==> src/rtl/jtdsp16_pio_host.sv <==
// Host-side bridge for the jtdsp16 parallel I/O port: DSP output words land in an
// RX FIFO, host words queue in a TX FIFO read by the DSP, plus irq and sticky error flags.
module jtdsp16_pio_host #(
    parameter int AW = 3
) (
    input  logic          clk,
    input  logic          rst_n,
    input  logic          cen,
    input  logic [15:0]   pbus_out,
    input  logic          pods_n,
    input  logic          pids_n,
    input  logic          psel,
    input  logic          iack,
    output logic [15:0]   pbus_in,
    output logic          irq,
    output logic [15:0]   rx_data,
    output logic          rx_sel,
    output logic          rx_valid,
    input  logic          rx_ready,
    input  logic [15:0]   tx_data,
    input  logic          tx_valid,
    output logic          tx_ready,
    input  logic          irq_req,
    output logic [AW:0]   rx_level,
    output logic [AW:0]   tx_level,
    output logic          rx_ovf,
    output logic          tx_udf,
    input  logic          clr_err
);
    localparam int DEPTH = 1 << AW;
    localparam logic [AW:0] FULL_LVL = {1'b1, {AW{1'b0}}};

    // Handshake: a host transfer happens on a clock edge where valid & ready & cen are
    // all high; ready never depends on valid, and valid may be raised at any time.

    logic          pods_q, pids_q;
    logic          wr_ev, rd_ev;
    logic [16:0]   rx_mem [DEPTH];
    logic [15:0]   tx_mem [DEPTH];
    logic [AW-1:0] rx_wptr_q, rx_rptr_q, tx_wptr_q, tx_rptr_q, tx_rptr_nx;
    logic [AW:0]   rx_level_q, rx_level_d, tx_level_q, tx_level_d;
    logic          rx_push, rx_pop, rx_drop, tx_push, tx_pop, tx_empty_rd;
    logic [15:0]   pbus_in_q, pbus_in_d;
    logic          irq_q, irq_d, rx_ovf_q, rx_ovf_d, tx_udf_q, tx_udf_d;
    logic [16:0]   rx_head;

    // Rising edge of an active-low strobe marks the end of a DSP transfer.
    assign wr_ev = cen & pods_n & ~pods_q;
    assign rd_ev = cen & pids_n & ~pids_q;

    assign rx_head  = rx_mem[rx_rptr_q];
    assign rx_data  = rx_head[15:0];
    assign rx_sel   = rx_head[16];
    assign rx_valid = (rx_level_q != '0);
    assign tx_ready = (tx_level_q != FULL_LVL);

    assign rx_pop      = cen & rx_valid & rx_ready;
    assign rx_push     = wr_ev & ((rx_level_q != FULL_LVL) | rx_pop);
    assign rx_drop     = wr_ev & ~rx_push;
    assign tx_push     = cen & tx_valid & tx_ready;
    assign tx_pop      = rd_ev & (tx_level_q != '0);
    assign tx_empty_rd = rd_ev & (tx_level_q == '0);

    assign rx_level_d = rx_level_q + {{AW{1'b0}}, rx_push} - {{AW{1'b0}}, rx_pop};
    assign tx_level_d = tx_level_q + {{AW{1'b0}}, tx_push} - {{AW{1'b0}}, tx_pop};
    assign tx_rptr_nx = tx_pop ? tx_rptr_q + AW'(1) : tx_rptr_q;

    // pbus_in tracks the post-update head; a word pushed into the head slot this
    // cycle is not yet in memory, so it is forwarded from tx_data.
    always_comb begin
        pbus_in_d = pbus_in_q;
        if (tx_level_d != '0) begin
            if (tx_push && (tx_wptr_q == tx_rptr_nx)) pbus_in_d = tx_data;
            else                                      pbus_in_d = tx_mem[tx_rptr_nx];
        end
    end

    always_comb begin
        irq_d = irq_q;
        if (iack || rd_ev) irq_d = 1'b0;
        if (irq_req)       irq_d = 1'b1;
        rx_ovf_d = rx_ovf_q;
        tx_udf_d = tx_udf_q;
        if (clr_err) begin
            rx_ovf_d = 1'b0;
            tx_udf_d = 1'b0;
        end
        if (rx_drop)     rx_ovf_d = 1'b1;
        if (tx_empty_rd) tx_udf_d = 1'b1;
    end

    always_ff @(posedge clk) begin
        if (rx_push) rx_mem[rx_wptr_q] <= {psel, pbus_out};
        if (tx_push) tx_mem[tx_wptr_q] <= tx_data;
    end

    always_ff @(posedge clk or negedge rst_n) begin
        if (!rst_n) begin
            pods_q     <= 1'b1;
            pids_q     <= 1'b1;
            rx_wptr_q  <= '0;
            rx_rptr_q  <= '0;
            rx_level_q <= '0;
            tx_wptr_q  <= '0;
            tx_rptr_q  <= '0;
            tx_level_q <= '0;
            pbus_in_q  <= 16'h0000;
            irq_q      <= 1'b0;
            rx_ovf_q   <= 1'b0;
            tx_udf_q   <= 1'b0;
        end else if (cen) begin
            pods_q     <= pods_n;
            pids_q     <= pids_n;
            if (rx_push) rx_wptr_q <= rx_wptr_q + AW'(1);
            if (rx_pop)  rx_rptr_q <= rx_rptr_q + AW'(1);
            rx_level_q <= rx_level_d;
            if (tx_push) tx_wptr_q <= tx_wptr_q + AW'(1);
            tx_rptr_q  <= tx_rptr_nx;
            tx_level_q <= tx_level_d;
            pbus_in_q  <= pbus_in_d;
            irq_q      <= irq_d;
            rx_ovf_q   <= rx_ovf_d;
            tx_udf_q   <= tx_udf_d;
        end
    end

    assign pbus_in  = pbus_in_q;
    assign irq      = irq_q;
    assign rx_level = rx_level_q;
    assign tx_level = tx_level_q;
    assign rx_ovf   = rx_ovf_q;
    assign tx_udf   = tx_udf_q;
endmodule

==> config.mk <==
export PLATFORM = ihp-sg13g2
export DESIGN_NAME = jtdsp16_pio_host
export DESIGN_NICKNAME = d
export VERILOG_FILES = /design/src/rtl/jtdsp16_pio_host.sv
export SDC_FILE = /design/constraint.sdc
export NUM_CORES = 1
export LEC_CHECK = 0
export ABC_AREA = 1
export BUFFER_PORTS_ARGS = -buffer_cell sg13g2_buf_1
export CAP_MARGIN = 40
export CORE_ASPECT_RATIO = 2
export CORE_MARGIN = 20
export CORE_UTILIZATION = 57
export CTS_BUF_LIST = sg13g2_buf_8
export CTS_CLUSTER_DIAMETER = 30
export DETAILED_ROUTE_END_ITERATION = 10
export PLACE_DENSITY = 0.89
export SLEW_MARGIN = 20
export SYNTH_ARGS = -nofsm -noshare
export SYNTH_HDL_FRONTEND = slang
export SYNTH_SLANG_ARGS = --single-unit
==> constraint.sdc <==
create_clock -name clk -period 3.18 [get_ports clk]
set_input_delay 0.636 -clock clk [delete_from_list [all_inputs] [get_ports clk]]
set_output_delay 0.636 -clock clk [all_outputs]
set_load 0.02 [all_outputs]
==> metrics.csv, run 1 <==
stage;metric;value;unit
yosys;Synth top area share;57.6;%
route;Final ANT Viol Nets;0;
global_route;first-pass GRT wire length;82.1;mm
setup_path;crit path max-delay cell type;buf_1;
setup_path;crit path cell chain;inv_1 -> buf_1 -> buf_1 -> buf_1 -> buf_1 -> o21ai_1 -> a21oi_1 -> a221oi_1 -> a22oi_1 -> buf_1;
place;placed inst area;0.0288;sq mm
floorplan;die extent in x;191;microns
sta;post-layout minimum cycle time;2.53;ns
yosys;cell taking the most area after synthesis;dfrbpq_1;
cells_and_area;final instance area;0.0305;sq mm
sta;maximum clock rate;395;MHz
setup_path;Crit Reg-Reg Endpoint;pbus_in[9];
run_status;status;complete, no violations;
setup_path;CP startpoint kind;register;
sta;final count of hold timing violations;0;
floorplan;total I/O pin count;89;
route;wire per inst;25.1;microns
route;routed vias/inst;6.09;
setup_path;RR Startpoint;tx_level[2];
floorplan;Well Taps;0;
clocking;Num CTS Buffers;56;
worst_hold_path;WHS Endpoint;rx_mem[5][5];
yosys;Syn Area/Cell;16.1;sq um
sta;period utilization;79.6;%
floorplan;Die ar.;0.0652;sq mm
cells_and_area;Fillers;2111;
cells_and_area;final core utilization;67.7;%
cells_and_area;Area growth syn-to-layout;17.4;%
cells_and_area;Antenna Cells;0;
setup_path;Worst EP required;2.54;ns
yosys;Mapped Cells;1608;
place;pre-CTS WS;0.470;ns
worst_hold_path;Hold Path Cell Cnt;2;
sta;Worst Tran Pin Value;0.468;ns
yosys;Seq/Total Area, Yosys;57.6;%
setup_path;Critical Path Source;rx_rptr_q[1];
global_route;initial antenna violation count;0;
clocking;CTS Buffer Depth;3;
job;max cap viols;0;
clocking;CTS Sinks;305;
place;gpl congestion;0.493;
sta;Final setup viols;0;
clocking;H-tree Lvls;3;
setup_path;reg2reg setup slack;0.98;ns
sta;Final TNS setup;0;ns
sta;Worst Setup Slack, final;0.647;ns
place;dpl hpwl;40.9;mm
clocking;clock root buffer;buf_8;
setup_path;CP top delay family;buffers and inverters;
clocking;Clock Latency Late Sink;0.30;ns
clocking;# Post-CTS Setup Buffers;0;
sta;max-fanout violation count;0;
sta;RSZ-0062 raised after global routing;no;
yosys;post-synthesis register bit count;305;
place;Port Buf Inserts;88;
cells_and_area;non-filler instance count after layout;2103;
global_route;vias in the first global route;12001;
setup_path;Max stage delay on crit path;0.22;ns
global_route;largest net degree at the start of global routing;9;
route;WL final;52.8;mm
sta;slew margin rel.;81.3;%
setup_path;CP max FO;7;
sta;Worst Skew;0.00645;ns
global_route;total gr overflow;0;
floorplan;Site Rows;79;
cells_and_area;fraction of layout cells with a size suffix above 1;5.04;%
clocking;Post-CTS Hold Fix Bufs;0;
setup_path;most used cell, CP;buf_1;
yosys;Mapped Area;0.0260;sq mm
worst_hold_path;hold wc startpoint;rx_mem[5][5];
global_route;Total Routing Usage GR;10.8;%
clocking;clock-pin slew on the worst setup and hold paths;0.03;ns
floorplan;Initial Util;57.7;%
floorplan;DIE HEIGHT;342;microns
setup_path;type of destination of the critical path;output port;
power;IR drop worst, VDD;14.9;mV
route;drt initial violations;1136;
route;via count;12807;
clocking;CTS tree;built;
cells_and_area;nets;2121;
yosys;Synth cell types;29;
power;Power Density;487;mW/mm^2
worst_hold_path;hold crit path type;reg -> reg;
setup_path;CP arrival;1.90;ns
yosys;Yosys warnings;1;
clocking;PostCTS Resize Cnt;0;
setup_path;reg2reg path depth;14;
floorplan;Core Area;0.0450;sq mm
setup_path;WP buf/inv;6;
route;DR pass1 iterations;5;
sta;Final Max Tran Viols;0;
yosys;ranking of synthesized cells by area;dfrbpq_1 (58%), nand2_1 (13%), o21ai_1 (9.9%), nand3_1 (4.5%), buf_1 (2.2%);
place;Inst Count DP;2020;
route;DRC;0;
setup_path;CP Class;reg -> out;
power;Leakage;1080;nW
[cell type report]
cell class / count / area (sq um) / share of cell area, %
clock inverters: 21 / 189 / 0.619
repair buffers: 259 / 1890 / 6.19
inverters: 78 / 425 / 1.39
tie cells: 264 / 1920 / 6.29
clock buffers: 62 / 1460 / 4.80
multi-input cells: 1114 / 9660 / 31.7
flip-flops and latches: 305 / 14900 / 49.0
[state kept, by name, summed over array words and instances (netlist names)]
register / cells
pods_q: 1
tx_rptr_q: 3
rx_ovf: 1
tx_wptr_q: 3
tx_mem: 128
rx_wptr_q: 3
rx_rptr_q: 3
rx_mem: 136
irq: 1
tx_udf: 1
pids_q: 1
tx_level: 4
pbus_in: 16
rx_level: 4
[cells in the mapped netlist]
cell type,instances
xnor2_1,15
nand2b_1,49
a221oi_1,31
buf_2,24
buf_4,3
mux2_1,4
nand2_1,449
tiehi,1
buf_8,4
nor4_1,1
dfrbpq_1,305
nor3_1,2
nor2b_1,7
nand4_1,1
nor2_1,49
a21oi_2,11
nand2_2,10
and3_1,1
nand3b_1,3
buf_1,79
a21oi_1,39
nand3_1,129
and2_1,1
a22oi_1,16
xor2_1,4
inv_1,78
o21ai_1,284
nor2_2,5
a21o_1,3
[cell usage in the layout (no fill, tap or decap), types with 4 or more instances in the layout]
cell type,n
inv_4,4
dfrbpq_1,305
tiehi,264
inv_2,8
a21oi_2,11
nand2b_1,49
buf_8,62
nand2_2,10
a221oi_1,31
inv_1,84
a21oi_1,39
nand3_1,129
mux2_1,4
nor2b_1,7
nand2_1,449
nor2_1,49
xnor2_1,15
o21ai_1,284
buf_1,256
nor2_2,5
xor2_1,4
a22oi_1,16
[per-layer routing]
layer | track usage [%] | up-vias | routed length, microns
Metal1 | - | 6302 | -
Metal2 | 31.6 | 5846 | 29800
Metal5 | 0 | - | 22
Metal4 | 1.45 | 4 | 5270
Metal3 | 12.5 | 655 | 17700
[through the flow]
| stage | hold slack [ns] | power, W |
|---|---|---|
| final | 0.286 | 0.0148 |
| after floorplan | 0.266 | 0.0109 |
| after global placement | 0.275 | 0.0120 |
| after CTS | 0.288 | 0.0148 |
| after detailed placement | 0.279 | 0.0122 |
| after global routing | 0.296 | 0.0156 |
[report_power, final]
part / switching (W) / internal, W / total [W]
clock: 0.00108 / 0.00148 / 0.00256
sequential: 0.000645 / 0.00759 / 0.00823
combinational: 0.00259 / 0.00145 / 0.00404
[cell families after synthesis]
group	synth area share, %
AO/OA/AOI/OAI	14.5
XOR/XNOR	1.06
buffers and inverters	5.21
flip-flops	57.6
multiplexers	0.280
other	0.0280
AND/OR/NAND/NOR	21.4
[worst max-delay path by stage]
| stage | slack (ns) | cells after the start | end |
|---|---|---|---|
| final | 0.65 | 10 | rx_data[4] |
| after global routing | 0.46 | 10 | rx_data[4] |
| after CTS | 0.62 | 10 | rx_data[3] |
| after detailed placement | 0.47 | 16 | pbus_in[14] |
| after global placement | 0.68 | 14 | pbus_in[7] |
| after floorplan | 1.35 | 17 | pbus_in[10] |
[worst register-to-register path, stage by stage, from the launching register on]
cell and delay (ns):
dfrbpq_1 0.26, nor2_2 0.10, nand2_1 0.07, nand2_2 0.11
nand2_1 0.08, nor2b_1 0.38, buf_1 0.27, buf_1 0.17
buf_1 0.18, nand2_1 0.10, nand3_1 0.06, nand3_1 0.08
nand2_1 0.06, a21oi_1 0.09, a21oi_2 0.07
(Power assumes the default switching activity.)
==> inputs of run 2 (changes only) <==
==> constraint.sdc (replaced) <==
create_clock -name clk -period 2.5 [get_ports clk]
set_input_delay 0.5 -clock clk [delete_from_list [all_inputs] [get_ports clk]]
set_output_delay 0.5 -clock clk [all_outputs]
set_load 0.02 [all_outputs]
==> run 2 against run 1 <==
Die area is the same. Register-to-register slack lost 0.30 ns. Combinational power grew 29%. Sequential cell count is the same. Routed wire length grew 2.6%. Cell count grew 1.3%. Count of clock-buffer cells in the layout grew 9. Core utilization grew 0.85 points. Via count grew 1.4%. Worst hold slack is essentially flat. Global-route usage grew 0.28 points.
==> metrics.csv, run 2 (synthesis gave the netlist of run 1 again) <==
stage;metric;value;unit
global_route;Metal3 usage in global routing;12.6;%
clocking;CTS tree;built;
clocking;clock-pin slew on the worst setup and hold paths;0.03;ns
clocking;Clock Latency Late Sink;0.31;ns
cells_and_area;max reg flops;136;
global_route;routing usage on Metal4;0.959;%
cells_and_area;Top reg by flops;rx_mem;
setup_path;crit path max-delay cell type;dfrbpq_1;
setup_path;WP buf/inv;4;
route;via count;12992;
floorplan;Initial Util;57.7;%
setup_path;CP top delay family;buffers and inverters;
route;WL final;54.2;mm
power;Power Density;626;mW/mm^2
route;Final ANT Viol Nets;0;
setup_path;RR Startpoint;tx_level[1];
floorplan;total I/O pin count;89;
clocking;H-tree Lvls;3;
power;total power;0.0193;W
sta;Final TNS setup;0;ns
floorplan;Die ar.;0.0652;sq mm
sta;RSZ-0062 raised after global routing;no;
place;Port Buf Inserts;88;
cells_and_area;most frequent cells in the layout;nand2_1 (449), dfrbpq_1 (305), o21ai_1 (284), tiehi (264), buf_1 (250);
setup_path;reg2reg setup slack;0.68;ns
setup_path;reg2reg path depth;15;
sta;post-layout minimum cycle time;2.26;ns
floorplan;DIE HEIGHT;342;microns
clocking;clock root buffer;buf_8;
floorplan;die extent in x;191;microns
global_route;vias in the first global route;12145;
job;max cap viols;0;
cells_and_area;Area growth syn-to-layout;18.9;%
sta;Worst Skew;0.0117;ns
cells_and_area;Antenna Cells;0;
sta;Final setup viols;0;
place;gpl congestion;0.502;
clocking;CTS Sinks;305;
setup_path;CP max FO;8;
setup_path;CP Class;reg -> out;
global_route;layer with the highest usage;Metal2;
floorplan;Site Rows;79;
route;DR pass1 iterations;5;
floorplan;Core Area;0.0450;sq mm
floorplan;Well Taps;0;
sta;max-fanout violation count;0;
global_route;grt Metal2 use;33.2;%
sta;maximum clock rate;442;MHz
cells_and_area;nets;2133;
clocking;CTS Buffer Depth;3;
cells_and_area;final instance area;0.0309;sq mm
global_route;total gr overflow;0;
power;Leakage;1070;nW
setup_path;type of destination of the critical path;output port;
power;IR drop worst, VDD;8.60;mV
cells_and_area;most common cell after layout, fill and taps aside;nand2_1;
run_status;status;complete, no violations;
sta;period utilization;90.6;%
setup_path;Max stage delay on crit path;0.27;ns
global_route;Total Routing Usage GR;11.1;%
route;wire per inst;25.4;microns
sta;slew margin rel.;81.9;%
route;routed vias/inst;6.10;
clocking;Num CTS Buffers;60;
worst_hold_path;hold crit path type;reg -> reg;
worst_hold_path;hold wc startpoint;tx_udf;
setup_path;Crit Reg-Reg Endpoint;pbus_in[6];
place;dpl hpwl;41.1;mm
setup_path;crit path cell chain;nand2_1 -> inv_2 -> buf_1 -> buf_1 -> a221oi_1 -> a22oi_1 -> buf_1;
setup_path;most used cell, CP;buf_1;
cells_and_area;fraction of layout cells with a size suffix above 1;6.34;%
sta;Worst Tran Pin Value;0.453;ns
setup_path;CP endpoint;rx_data[3];
global_route;largest net degree at the start of global routing;9;
global_route;first-pass GRT wire length;83.7;mm
setup_path;CP startpoint kind;register;
global_route;initial antenna violation count;0;
setup_path;Critical Path Source;rx_rptr_q[0];
sta;Final Max Tran Viols;0;
place;placed inst area;0.0289;sq mm
setup_path;CP arrival;1.76;ns
sta;final count of hold timing violations;0;
setup_path;Worst EP required;2.00;ns
route;drt initial violations;920;
setup_path;Stages on worst setup path;7;
route;DRC;0;
run 2: through the flow:
step / setup WS [ns] / util [%] / hold WS, ns / std cells
floorplan: 0.806 / - / 0.266 / 1871
finish: 0.235 / 68.6 / 0.286 / 2130
global route: 0.0448 / 68.6 / 0.297 / 2130
detailed placement: 0.315 / 64.3 / 0.279 / 2028
global placement: 0.378 / 64.3 / 0.275 / 2028
CTS: 0.111 / 68.6 / 0.289 / 2130
run 2: layout make-up:
cell class | instances | area, sq um
tie | 264 | 1920
multi-input combinational | 1114 | 9660
inverter | 78 | 426
clock inverter | 31 | 256
timing repair buffer | 267 | 1980
clock buffer | 71 | 1670
sequential | 305 | 14900
fill | 2097 | 14200
run 2: where the power goes:
group	switching, W	internal [W]
sequential	0.000826	0.00965
combinational	0.00335	0.00188
clock	0.00145	0.00216
total	0.00562	0.0137
run 2: routing by layer:
metal / wire [microns] / part of all wire, % / up-vias
Metal5: 29 / 0.054 / -
Metal4: 5010 / 9.3 / 10
Metal3: 18000 / 33 / 662
Metal2: 31100 / 58 / 5973
Metal1: - / - / 6347
run 2: worst min-delay path by stage:
stage	cells after the start	end	slack (ns)
finish	2	tx_udf	0.29
global route	2	tx_mem[3][6]	0.30
CTS	2	rx_mem[4][5]	0.29
detailed placement	2	rx_mem[4][5]	0.28
global placement	2	rx_mem[1][16]	0.28
floorplan	2	rx_mem[0][0]	0.27
run 2: timing repair:
action	4_1_cts	5_1_grt
setup buffers	0	0
resized for setup	0	1
hold buffers	0	0
endpoints found under the setup margin	0	2
run 2: worst register-to-register path, delay by kind of cell (launching register included):
| kind | cells | stage delay [ns] |
|---|---|---|
| flip-flops | 1 | 0.23 |
| buffers and inverters | 1 | 0.19 |
| AO/OA/AOI/OAI | 1 | 0.04 |
| AND/OR/NAND/NOR | 13 | 1.24 |
